$ cat config.mk
export PLATFORM = ihp-sg13g2
export DESIGN_NAME = uart_frame_parser
export DESIGN_NICKNAME = d
export VERILOG_FILES = /design/src/rtl/uart_frame_pkg.sv /design/src/rtl/uart_frame_timer.sv /design/src/rtl/uart_frame_parser.sv
export SDC_FILE = /design/constraint.sdc
export NUM_CORES = 1
export LEC_CHECK = 0
export BUFFER_PORTS_ARGS = -buffer_cell sg13g2_buf_2
export CAP_MARGIN = 20
export CORE_ASPECT_RATIO = 1.2
export CORE_UTILIZATION = 50
export DETAILED_ROUTE_END_ITERATION = 10
export HOLD_SLACK_MARGIN = 0.05
export PLACE_DENSITY = 0.69
export SETUP_SLACK_MARGIN = 0.15
export SKIP_LAST_GASP = 1
export SLEW_MARGIN = 0
export SYNTH_ARGS = -nofsm -noshare
export SYNTH_HDL_FRONTEND = slang
export SYNTH_SLANG_ARGS = --single-unit
$ cat constraint.sdc
create_clock -name CLK -period 4.45 [get_ports CLK]
set_input_delay 0.89 -clock CLK [delete_from_list [all_inputs] [get_ports CLK]]
set_output_delay 0.89 -clock CLK [all_outputs]
set_load 0.01 [all_outputs]
$ cat src/rtl/uart_frame_pkg.sv
// Shared types and constants for the UART command-frame parser.
package uart_frame_pkg;

    typedef enum logic [2:0] {
        ST_IDLE,
        ST_CMD,
        ST_LEN,
        ST_DATA,
        ST_SUM
    } state_t;

    localparam logic [1:0] ERR_NONE = 2'd0;
    localparam logic [1:0] ERR_SUM  = 2'd1;
    localparam logic [1:0] ERR_LEN  = 2'd2;
    localparam logic [1:0] ERR_TMO  = 2'd3;

    localparam logic [7:0] SOF_DEFAULT = 8'hA5;

endpackage

$ cat src/rtl/uart_frame_timer.sv
// Inter-byte gap counter: cleared by each byte strobe, held at zero while disabled.
module uart_frame_timer #(
    parameter int TIMEOUT_CYC = 100000
) (
    input  logic i_clk,
    input  logic i_rst_n,
    input  logic i_clr,
    input  logic i_en,
    output logic o_expire
);

    localparam int CW = $clog2(TIMEOUT_CYC + 1);

    logic [CW-1:0] r_cnt;

    always_ff @(posedge i_clk or negedge i_rst_n) begin
        if (!i_rst_n) begin
            r_cnt <= '0;
        end else if (i_clr || !i_en) begin
            r_cnt <= '0;
        end else begin
            r_cnt <= r_cnt + CW'(1);
        end
    end

    // Fires on the cycle whose edge brings the count to TIMEOUT_CYC-1, so the
    // error pulse lands exactly TIMEOUT_CYC cycles after the last strobe.
    // A strobe in the same cycle suppresses it.
    assign o_expire = i_en & ~i_clr & (r_cnt == CW'(TIMEOUT_CYC - 2));

endmodule

$ cat src/rtl/uart_frame_parser.sv
// Assembles SOF/CMD/LEN/payload/checksum frames from UART bytes and holds the last good one.
module uart_frame_parser
    import uart_frame_pkg::*;
#(
    parameter int          CLK_FREQ    = 100000000,
    parameter int          MAX_LEN     = 16,
    parameter int          TIMEOUT_CYC = CLK_FREQ / 1000,
    parameter logic [7:0]  SOF         = SOF_DEFAULT,
    localparam int         LW          = $clog2(MAX_LEN + 1),
    localparam int         IW          = (MAX_LEN > 1) ? $clog2(MAX_LEN) : 1
) (
    input  logic          CLK,
    input  logic          RST_N,
    input  logic          RXFLAG,
    input  logic [7:0]    RDR,
    output logic [7:0]    CMD,
    output logic [LW-1:0] LEN,
    input  logic [IW-1:0] PAYLOAD_IDX,
    output logic [7:0]    PAYLOAD_DATA,
    output logic          FRAME_VALID,
    output logic          FRAME_ERR,
    output logic [1:0]    ERR_CODE,
    output logic          BUSY
);

    localparam logic [7:0] MAX_LEN_B = 8'(MAX_LEN);

    state_t        r_state, w_state_nxt;
    logic          r_rxflag_q;
    logic          w_stb, w_expire, w_last;
    logic          w_accept, w_fail;
    logic [1:0]    w_fail_code;

    logic [7:0]    r_cmd_w, r_sum;
    logic [LW-1:0] r_len_w;
    logic [IW-1:0] r_idx;
    logic [7:0]    r_work [MAX_LEN];

    logic [7:0]    r_cmd;
    logic [LW-1:0] r_len;
    logic [7:0]    r_hold [MAX_LEN];
    logic [1:0]    r_err_code;
    logic          r_valid, r_err;

    assign w_stb  = RXFLAG & ~r_rxflag_q;
    assign w_last = (LW'(r_idx) + LW'(1)) == r_len_w;

    uart_frame_timer #(
        .TIMEOUT_CYC (TIMEOUT_CYC)
    ) u_timer (
        .i_clk    (CLK),
        .i_rst_n  (RST_N),
        .i_clr    (w_stb),
        .i_en     (r_state != ST_IDLE),
        .o_expire (w_expire)
    );

    always_comb begin
        w_state_nxt = r_state;
        w_accept    = 1'b0;
        w_fail      = 1'b0;
        w_fail_code = ERR_NONE;
        if (w_stb) begin
            case (r_state)
                ST_IDLE: if (RDR == SOF) w_state_nxt = ST_CMD;
                ST_CMD:  w_state_nxt = ST_LEN;
                ST_LEN: begin
                    if (RDR > MAX_LEN_B) begin
                        w_fail      = 1'b1;
                        w_fail_code = ERR_LEN;
                        w_state_nxt = ST_IDLE;
                    end else if (RDR == 8'h00) begin
                        w_state_nxt = ST_SUM;
                    end else begin
                        w_state_nxt = ST_DATA;
                    end
                end
                ST_DATA: if (w_last) w_state_nxt = ST_SUM;
                ST_SUM: begin
                    if (RDR == r_sum) begin
                        w_accept = 1'b1;
                    end else begin
                        w_fail      = 1'b1;
                        w_fail_code = ERR_SUM;
                    end
                    w_state_nxt = ST_IDLE;
                end
                default: w_state_nxt = ST_IDLE;
            endcase
        end else if (w_expire) begin
            w_fail      = 1'b1;
            w_fail_code = ERR_TMO;
            w_state_nxt = ST_IDLE;
        end
    end

    always_ff @(posedge CLK or negedge RST_N) begin
        if (!RST_N) begin
            r_state    <= ST_IDLE;
            r_rxflag_q <= 1'b0;
            r_valid    <= 1'b0;
            r_err      <= 1'b0;
            r_err_code <= ERR_NONE;
            r_cmd      <= '0;
            r_len      <= '0;
            for (int i = 0; i < MAX_LEN; i++) r_hold[i] <= '0;
        end else begin
            r_state    <= w_state_nxt;
            r_rxflag_q <= RXFLAG;
            r_valid    <= w_accept;
            r_err      <= w_fail;
            if (w_fail) r_err_code <= w_fail_code;
            if (w_accept) begin
                r_cmd  <= r_cmd_w;
                r_len  <= r_len_w;
                r_hold <= r_work;
            end
        end
    end

    // Working registers carry no reset: the FSM always rewrites them before use.
    always_ff @(posedge CLK) begin
        if (w_stb) begin
            case (r_state)
                ST_CMD: begin
                    r_cmd_w <= RDR;
                    r_sum   <= RDR;
                end
                ST_LEN: begin
                    r_len_w <= RDR[LW-1:0];
                    r_sum   <= r_sum + RDR;
                    r_idx   <= '0;
                end
                ST_DATA: begin
                    r_work[r_idx] <= RDR;
                    r_sum         <= r_sum + RDR;
                    r_idx         <= r_idx + IW'(1);
                end
                default: ;
            endcase
        end
    end

    assign CMD          = r_cmd;
    assign LEN          = r_len;
    assign PAYLOAD_DATA = (LW'(PAYLOAD_IDX) < r_len) ? r_hold[PAYLOAD_IDX] : 8'h00;
    assign FRAME_VALID  = r_valid;
    assign FRAME_ERR    = r_err;
    assign ERR_CODE     = r_err_code;
    assign BUSY         = (r_state != ST_IDLE);

endmodule

==> run summary, run 1 <==
max-fanout violation count - 0
Final Hold Fails - 0
cells on worst reg2reg path - 9
Worst IR Drop VDD - 2260 uV
hold_buf cts - 0
diode count - 0
total gr overflow - 0
# fillers - 2489
final net count - 1317
CTS tree - built
CTS Sinks - 319
Post-Route Utilization - 57.4%
Clock power frac - 32.1%
global-route wire length before repair - 63.9 mm
Gate Count Post-Synth - 1038
synthesized area per cell - 25.0 um^2
Die W - 243 um
post-route Metal2 wirelength - 22.0 mm
CTS H-tree depth - 3
register area share after synthesis - 60.1%
fin crit share - 73.0%
required time of the critical path - 3560 ps
Netlist Area Pre-Place - 0.0260 mm^2
clock buffer depth - 3
status - complete, no violations
number of global-route vias before repair - 8886
worst-skew pair later-pin latency - 310 ps
Site Rows - 65
DIE AREA - 0.0692 mm^2
drc violations - 0
CTS clk-pin slew, worst paths - 20 ps
initial antenna violation count - 0
Critical R2R Capture - r_hold[14]
# IOs - 41
Flop pwr share - 60.5%
top_reg_cell synth - dfrbpq_1
Vias/cell - 6.27
Tot GR Track Use - 7.96%
TAP cells - 0
minimum clock period - 3250 ps
Worst-Margin Slew - 425 ps
vias - 8160
crit path launch type - input pin
setup_tns - 0 ps
max_cap viols - 0
hold crit path type - reg2reg
Internal - 0.00581 W
Metal3 Wirelength - 19.0 mm
Cell Area, Placed - 0.0273 mm^2
Starting Density - 50.9%
Initial DRT Pass Iterations - 4
Net Switching - 0.00117 W
R2R Path Start - r_sum[4]
Combinational Power Share - 7.4%
Distinct cells, synth - 37
Hold Path Cell Cnt - 2
Core Region - 0.0511 mm^2
IO Port Bufs - 40
top cell type's share of synthesized area - 60.1%
ANT nets after route - 0
worst min-delay path startpoint - r_work[62]
wire length per cell - 31.8 um
Post-CTS Setup Inserts - 0
leading area contributor after synthesis - dfrbpq_1
area delta synth->final - 12.9%
ratio of cells with drive above 1 in the final layout - 8.46%
Hold EP - r_work[62]
root buffer cell - buf_8
final setup vio count - 0
worst hold slack - 282 ps
critical path fanouts, max - 8
kind of end point of the critical path - primary output
largest cells by area after synthesis - dfrbpq_1 60%, mux2_1 19%, mux4_1 5.4%
clk_skew - 11.8 ps
CTS buffer count - 49
Max Fclk - 0.308 GHz
final HPWL from detailed placement - 31.1 mm
DR iter-0 viols - 377
commonest cells in the netlist - 319 x dfrbpq_1, 278 x mux2_1, 55 x nand2_1, 47 x nor2_1, 37 x mux4_1
pins over their slew limit - 0
Metal4 wire len - 371 um
Die Height - 285 um
most numerous cell in the Yosys netlist - dfrbpq_1
worst relative slew slack - 83.1%
Arrival @ worst endpoint - 2360 ps
RSZ-0062 raised after global routing - false
Detailed Route WL - 41.4 mm
switch share - 16.8%
Design Area, Final - 0.0293 mm^2
critical path class - in2out
Leak Pwr - 1560 nW
Reg2Reg Setup Slack - 2330 ps
Ys Warns - 1
cts repair resizes - 0
PwrDens - 238 mW/mm^2
largest net degree at the start of global routing - 9
crit path from - PAYLOAD_IDX[2]
number of synthesized register bits - 319
routability-driven placement congestion ratio - 0.452
## cell type report
class | count | area, um^2 | share of cell area [%]
Inverter | 17 | 94.3 | 0.322
Timing Repair Buffer | 150 | 1170 | 3.98
Clock inverter | 1 | 5.44 | 0.0186
Multi-Input combinational cell | 612 | 9300 | 31.7
Tie cell | 153 | 1110 | 3.79
Sequential cell | 319 | 15600 | 53.3
Clock buffer | 49 | 2030 | 6.91
## power by group through the flow
stage                     clock (W)  combinational [W]  sequential (W)
after floorplan                   0           0.000459         0.00420
after global placement            0           0.000503         0.00425
after detailed placement          0           0.000515         0.00426
after CTS                   0.00227           0.000521         0.00422
after global routing        0.00236           0.000575         0.00424
final                       0.00224           0.000520         0.00422
## cells by family (layout without fill, tap and decap cells)
group | count (synthesis) | after routing | synth area share [%]
other | 1 | 153 | 0.0279
AOI/OAI and AO/OA | 70 | 70 | 2.65
and+or+nand+nor | 203 | 203 | 6.96
DFF | 319 | 319 | 60.1
muxes | 315 | 315 | 24.8
buffers and inverters | 106 | 217 | 4.07
xor gates and xnor gates | 24 | 24 | 1.34
## state kept, by name, indices dropped and copies added, names as in the netlist
| register | flops |
|---|---|
| FRAME_VALID | 1 |
| r_rxflag_q | 1 |
| r_hold | 128 |
| r_work | 128 |
| r_idx | 4 |
| LEN | 5 |
| ERR_CODE | 2 |
| u_timer.r_cnt | 17 |
| r_cmd_w | 8 |
| r_state | 3 |
| r_len_w | 5 |
| FRAME_ERR | 1 |
| CMD | 8 |
| r_sum | 8 |
## metal layers
metal	track usage, %	up-vias	part of all wire, %
Metal4	0	0	0.90
Metal5	0	-	0
Metal2	19.0	3774	53
Metal3	13.3	70	46
Metal1	-	4316	-
## critical path, stage by stage
cell,delay (ps)
buf_2,110
buf_1,230
buf_1,360
mux4_1,330
mux4_1,200
nor2b_1,110
buf_2,130
## cells in the final DEF, fill, tap and decap left out, types with 7 or more instances in the layout
master / instances
nor2_1: 47
a21oi_1: 19
xor2_1: 10
dfrbpq_1: 319
a22oi_1: 9
buf_16: 40
buf_1: 109
nand2b_1: 10
nor2b_1: 18
mux2_1: 278
nand2_1: 55
o21ai_1: 34
tiehi: 153
nand4_1: 8
buf_2: 40
nand3_1: 16
xnor2_1: 14
buf_8: 9
mux4_1: 37
inv_1: 17
nor3_1: 7
## metrics by stage
stage / std cells / power [W] / setup WS, ps
2_1_floorplan: 1190 / 0.00466 / 1740
3_3_place_gp: 1251 / 0.00476 / 1240
3_5_place_dp: 1251 / 0.00477 / 1170
4_1_cts: 1301 / 0.00702 / 1170
5_1_grt: 1301 / 0.00717 / 1100
6_report: 1301 / 0.00699 / 1200
## worst max-delay path by stage
| stage | to | slack, ps |
|---|---|---|
| final | PAYLOAD_DATA[3] | 1200 |
| after global routing | PAYLOAD_DATA[3] | 1100 |
| after CTS | PAYLOAD_DATA[3] | 1170 |
| after detailed placement | PAYLOAD_DATA[3] | 1170 |
| after global placement | PAYLOAD_DATA[3] | 1240 |
| after floorplan | PAYLOAD_DATA[0] | 1740 |
Power figures use the tool's default switching activity.
==> run 2, diff against run 1 <==
- clock period: 4.45 -> 3.35 ns (I/O delays scaled with it)
==> run summary, run 2 (synthesized netlist as in run 1, its figures left out) <==
CTS tree - built
TAP cells - 0 (unchanged)
Final Hold Fails - 0 (unchanged)
Critical R2R Capture - r_hold[104]
max-fanout violation count - 0 (unchanged)
Arrival @ worst endpoint - 2050 ps (-310 ps)
hold_buf cts - 0 (unchanged)
critical path class - in2out
worst relative slew slack - 81.6% (-1.5 points)
number of global-route vias before repair - 8905 (+0.21%)
largest net degree at the start of global routing - 9 (unchanged)
final setup vio count - 0 (unchanged)
critical path fanouts, max - 8 (unchanged)
worst-skew pair later-pin latency - 310 ps (about the same)
kind of end point of the critical path - primary output
commonest cells after routing, fill and taps aside - 319 x dfrbpq_1, 278 x mux2_1, 153 x tiehi
RSZ-0062 raised after global routing - false
CTS buffer count - 49 (unchanged)
Die Height - 285 um (unchanged)
IO Port Bufs - 40 (unchanged)
clock buffer depth - 3 (unchanged)
# fillers - 2483 (-0.24%)
ANT nets after route - 0 (unchanged)
Hold Path Cell Cnt - 2 (unchanged)
Site Rows - 65 (unchanged)
fin cells - 1312 (+0.85%)
diode count - 0 (unchanged)
Largest regs - r_hold x128, r_work x128, u_timer.r_cnt x17
Vias/cell - 6.26 (-0.17%)
fin crit share - 81.3%
Worst-Margin Slew - 462 ps (+37.6 ps)
setup_tns - 0 ps (unchanged)
Multi-input gate area - 0.00930 mm^2 (unchanged)
drc violations - 0 (unchanged)
final net count - 1328 (+0.84%)
total gr overflow - 0 (unchanged)
DIE AREA - 0.0692 mm^2 (unchanged)
CTS clk-pin slew, worst paths - 20 ps (about the same)
pins over their slew limit - 0 (unchanged)
required time of the critical path - 2680 ps (-880 ps)
hold crit path type - reg2reg
routability-driven placement congestion ratio - 0.459 (+1.6%)
Reg2Reg Setup Slack - 1480 ps (-850 ps)
Hold EP - r_work[46]
root buffer cell - buf_8
vias - 8215 (+0.67%)
initial antenna violation count - 0 (unchanged)
Worst IR Drop VDD - 5940 uV (+160%)
most common cell after layout, fill and taps aside - dfrbpq_1
cts repair resizes - 0 (unchanged)
Reg area - 0.0156 mm^2 (unchanged)
area delta synth->final - 13.1%
R2R Path Start - r_sum[4]
DR iter-0 viols - 363 (-3.7%)
crit path launch type - input pin
Post-CTS Setup Inserts - 0 (unchanged)
minimum clock period - 2720 ps
max_cap viols - 0 (unchanged)
Post-Place Cells - 1262 (+0.88%)
Leak Pwr - 1550 nW (-0.17%)
CTS Sinks - 319 (unchanged)
Cell Area, Placed - 0.0274 mm^2 (+0.27%)
clk_skew - 8.29 ps (-3.48 ps)
CTS H-tree depth - 3 (unchanged)
worst min-delay path startpoint - r_work[46]
ratio of cells with drive above 1 in the final layout - 8.31% (-0.15 points)
status - complete, no violations
# IOs - 41 (unchanged)
Initial DRT Pass Iterations - 4 (unchanged)
Max Fclk - 0.367 GHz
cells on worst reg2reg path - 8 (-1)
global-route wire length before repair - 63.7 mm (-0.32%)
Die W - 243 um (unchanged)
Tot GR Track Use - 7.97% (+0.011 points)
final HPWL from detailed placement - 31.3 mm (+0.58%)
Starting Density - 50.9% (unchanged)
PwrDens - 316 mW/mm^2 (+33%)
Detailed Route WL - 41.4 mm (about the same)
Core Region - 0.0511 mm^2 (unchanged)
Design Area, Final - 0.0294 mm^2 (+0.25%)
wire length per cell - 31.5 um (-0.79%)
==> run 2: metrics by stage <==
stage,utilization (%),setup slack [ps],power (W),hold WS [ps]
2_1_floorplan,-,1080,0.00619,262
3_3_place_gp,53.6,681,0.00632,270
3_5_place_dp,53.6,655,0.00634,276
4_1_cts,57.6,625,0.00931,283
5_1_grt,57.6,530,0.00954,292
6_report,57.6,626,0.00929,284
==> run 2: cell type report <==
cell class	count	area share, %
multi-input cells	612	31.6
clock buffers	49	6.89
clock inverters	1	0.0185
repair buffers	161	4.22
inverters	17	0.321
flip-flops and latches	319	53.1
tie cells	153	3.78
==> run 2: worst max-delay path by stage <==
stage	from	endpoint	slack, ps	cells past startpoint
floorplan	PAYLOAD_IDX[2]	PAYLOAD_DATA[0]	1080	5
global placement	PAYLOAD_IDX[2]	PAYLOAD_DATA[3]	680	8
detailed placement	PAYLOAD_IDX[0]	PAYLOAD_DATA[0]	660	8
CTS	PAYLOAD_IDX[0]	PAYLOAD_DATA[0]	620	8
global route	PAYLOAD_IDX[0]	PAYLOAD_DATA[0]	530	8
finish	PAYLOAD_IDX[0]	PAYLOAD_DATA[0]	630	8
==> run 2: metal layers <==
layer   up-vias  wire (um)  GRT usage [%]  part of all wire, %
Metal1     4358          -              -                    -
Metal2     3763      21500           18.7                   52
Metal3       92      19200           13.6                   46
Metal4        2        661              0                  1.6
Metal5        -          2              0               0.0048
==> run 2: power breakdown <==
part,switching [W],total (W),internal [W]
Sequential,0.000138,0.00561,0.00547
Clock,0.00106,0.00299,0.00193
Combinational,0.000370,0.000692,0.000321
Total,0.00156,0.00929,0.00772
==> run 2: worst max-delay path, stage by stage <==
cell     delay, ps
buf_2          110
buf_1          230
buf_1          200
buf_1          260
mux4_1         200
mux4_1         200
nor2b_1         80
buf_2          100
==> run 3, diff against run 2 <==
- PLACE_DENSITY: 0.69 -> 0.72
- clock period: 3.35 -> 2.4 ns (I/O delays scaled with it)
==> run summary, run 3 (synthesized netlist as in run 1, its figures left out) <==
status - complete, no violations
CTS Sinks - 319 (unchanged)
Arrival @ worst endpoint - 1630 ps (-420 ps)
setup_tns - 0 ps (unchanged)
root buffer cell - buf_8
crit path cell chain - buf_2 > buf_2 > buf_1 > mux4_1 > mux4_1 > nor2b_1 > buf_2
cts repair resizes - 0 (unchanged)
fin crit share - 87.7%
Post-CTS Setup Inserts - 0 (unchanged)
Crit path top cell by count - buf_2
wire length per cell - 31.5 um (about the same)
vias - 8250 (+0.43%)
CTS H-tree depth - 3 (unchanged)
area delta synth->final - 13.4%
Worst IR Drop VDD - 5280 uV (-11%)
clk_skew - 6.06 ps (-2.23 ps)
Post-Route Utilization - 57.7% (+0.12 points)
CP max stage delay - 250 ps (about the same)
PwrDens - 439 mW/mm^2 (+39%)
number of global-route vias before repair - 9140 (+2.6%)
Site Rows - 65 (unchanged)
Tot GR Track Use - 8.02% (+0.056 points)
Core Region - 0.0511 mm^2 (unchanged)
Detailed Route WL - 41.5 mm (+0.25%)
critical path fanouts, max - 8 (unchanged)
CTS buffer count - 49 (unchanged)
Leak Pwr - 1550 nW (-0.36%)
Critical R2R Capture - r_hold[105]
setup ws final - 294 ps (-331 ps)
Largest regs - r_hold x128, r_work x128, u_timer.r_cnt x17
max-fanout violation count - 0 (unchanged)
Setup WS pre-CTS - 273 ps (-382 ps)
Worst-Margin Slew - 445 ps (-17.7 ps)
TAP cells - 0 (unchanged)
max_cap viols - 0 (unchanged)
drc violations - 0 (unchanged)
final setup vio count - 0 (unchanged)
minimum clock period - 2110 ps
Max Fclk - 0.475 GHz
DIE AREA - 0.0692 mm^2 (unchanged)
commonest cells after routing, fill and taps aside - 319 x dfrbpq_1, 278 x mux2_1, 153 x tiehi
CTS tree - built
Hold Path Cell Cnt - 1 (-1)
final net count - 1332 (+0.30%)
hold crit path type - in2reg
initial antenna violation count - 0 (unchanged)
clock buffer depth - 3 (unchanged)
required time of the critical path - 1920 ps (-760 ps)
DR iter-0 viols - 429 (+18%)
hold_buf cts - 0 (unchanged)
Die Height - 285 um (unchanged)
crit path launch type - input pin
CTS clk-pin slew, worst paths - 30 ps (about the same)
worst relative slew slack - 82.3% (+0.70 points)
Reg2Reg Setup Slack - 700 ps (-780 ps)
Die W - 243 um (unchanged)
diode count - 0 (unchanged)
Hold EP - r_rxflag_q
kind of end point of the critical path - primary output
fin cells - 1316 (+0.30%)
most common cell after layout, fill and taps aside - dfrbpq_1
Initial DRT Pass Iterations - 4 (unchanged)
Vias/cell - 6.27 (+0.12%)
ratio of cells with drive above 1 in the final layout - 9.19% (+0.89 points)
Post-Place Cells - 1266 (+0.32%)
# fillers - 2484 (+0.040%)
Starting Density - 50.9% (unchanged)
critical path class - in2out
largest net degree at the start of global routing - 9 (unchanged)
cells on worst reg2reg path - 7 (-1)
# IOs - 41 (unchanged)
R2R Path Start - r_sum[1]
RSZ-0062 raised after global routing - false
worst min-delay path startpoint - RXFLAG
routability-driven placement congestion ratio - 0.470 (+2.2%)
Final Hold Fails - 0 (unchanged)
global-route wire length before repair - 64.5 mm (+1.2%)
final HPWL from detailed placement - 31.2 mm (-0.32%)
pins over their slew limit - 0 (unchanged)
total gr overflow - 0 (unchanged)
worst-skew pair later-pin latency - 300 ps (about the same)
CP max-delay cell - buf_1
ANT nets after route - 0 (unchanged)
IO Port Bufs - 40 (unchanged)
[run 3: cell count changes in the layout (fill, tap and decap cells not counted)]
cell	before	now
buf_4	0	2
buf_2	40	50
buf_1	121	113
[run 3: layout make-up]
cell class              instances  area, um^2  share of cell area (%)
inverters                      17        94.3                   0.320
multi-input cells             612        9300                    31.6
clock inverters                 1        5.44                  0.0185
flip-flops and latches        319       15600                    53.0
clock buffers                  49        2030                    6.88
tie cells                     153        1110                    3.77
repair buffers                165        1300                    4.42
[run 3: power breakdown]
group | switching, W | internal, W | total, W
Sequential | 0.000196 | 0.00764 | 0.00784
Clock | 0.00145 | 0.00269 | 0.00414
Combinational | 0.000516 | 0.000451 | 0.000967
[run 3: how the worst max path moves through the flow]
stage                    from               to  slack, ps  cells after the start
2_1_floorplan  PAYLOAD_IDX[2]  PAYLOAD_DATA[0]        510                      5
3_3_place_gp           RDR[1]      r_hold[105]        270                      8
3_5_place_dp           RDR[1]       r_hold[73]        270                      8
4_1_cts        PAYLOAD_IDX[2]  PAYLOAD_DATA[6]        280                      6
5_1_grt        PAYLOAD_IDX[2]  PAYLOAD_DATA[6]        210                      6
6_report       PAYLOAD_IDX[0]  PAYLOAD_DATA[3]        290                      7
[run 3: per-layer routing]
layer / GRT usage [%] / vias to the layer above / wire, um
Metal4: 0.0995 / 0 / 951
Metal5: 0 / - / 0
Metal2: 18.8 / 3803 / 21400
Metal1: - / 4363 / -
Metal3: 13.6 / 84 / 19200
[run 3: metrics by stage]
step	power [W]	cell area, um^2	hold slack, ps
2_1_floorplan	0.00864	27100	262
3_3_place_gp	0.00881	27400	273
3_5_place_dp	0.00885	27400	278
4_1_cts	0.0130	29500	262
5_1_grt	0.0133	29500	249
6_report	0.0129	29500	283
[run 3: worst max-delay path: cells and delay by family]
family | cells | cell delay, ps
buffers and inverters | 4 | 680
muxes | 2 | 380
and+or+nand+nor | 1 | 80
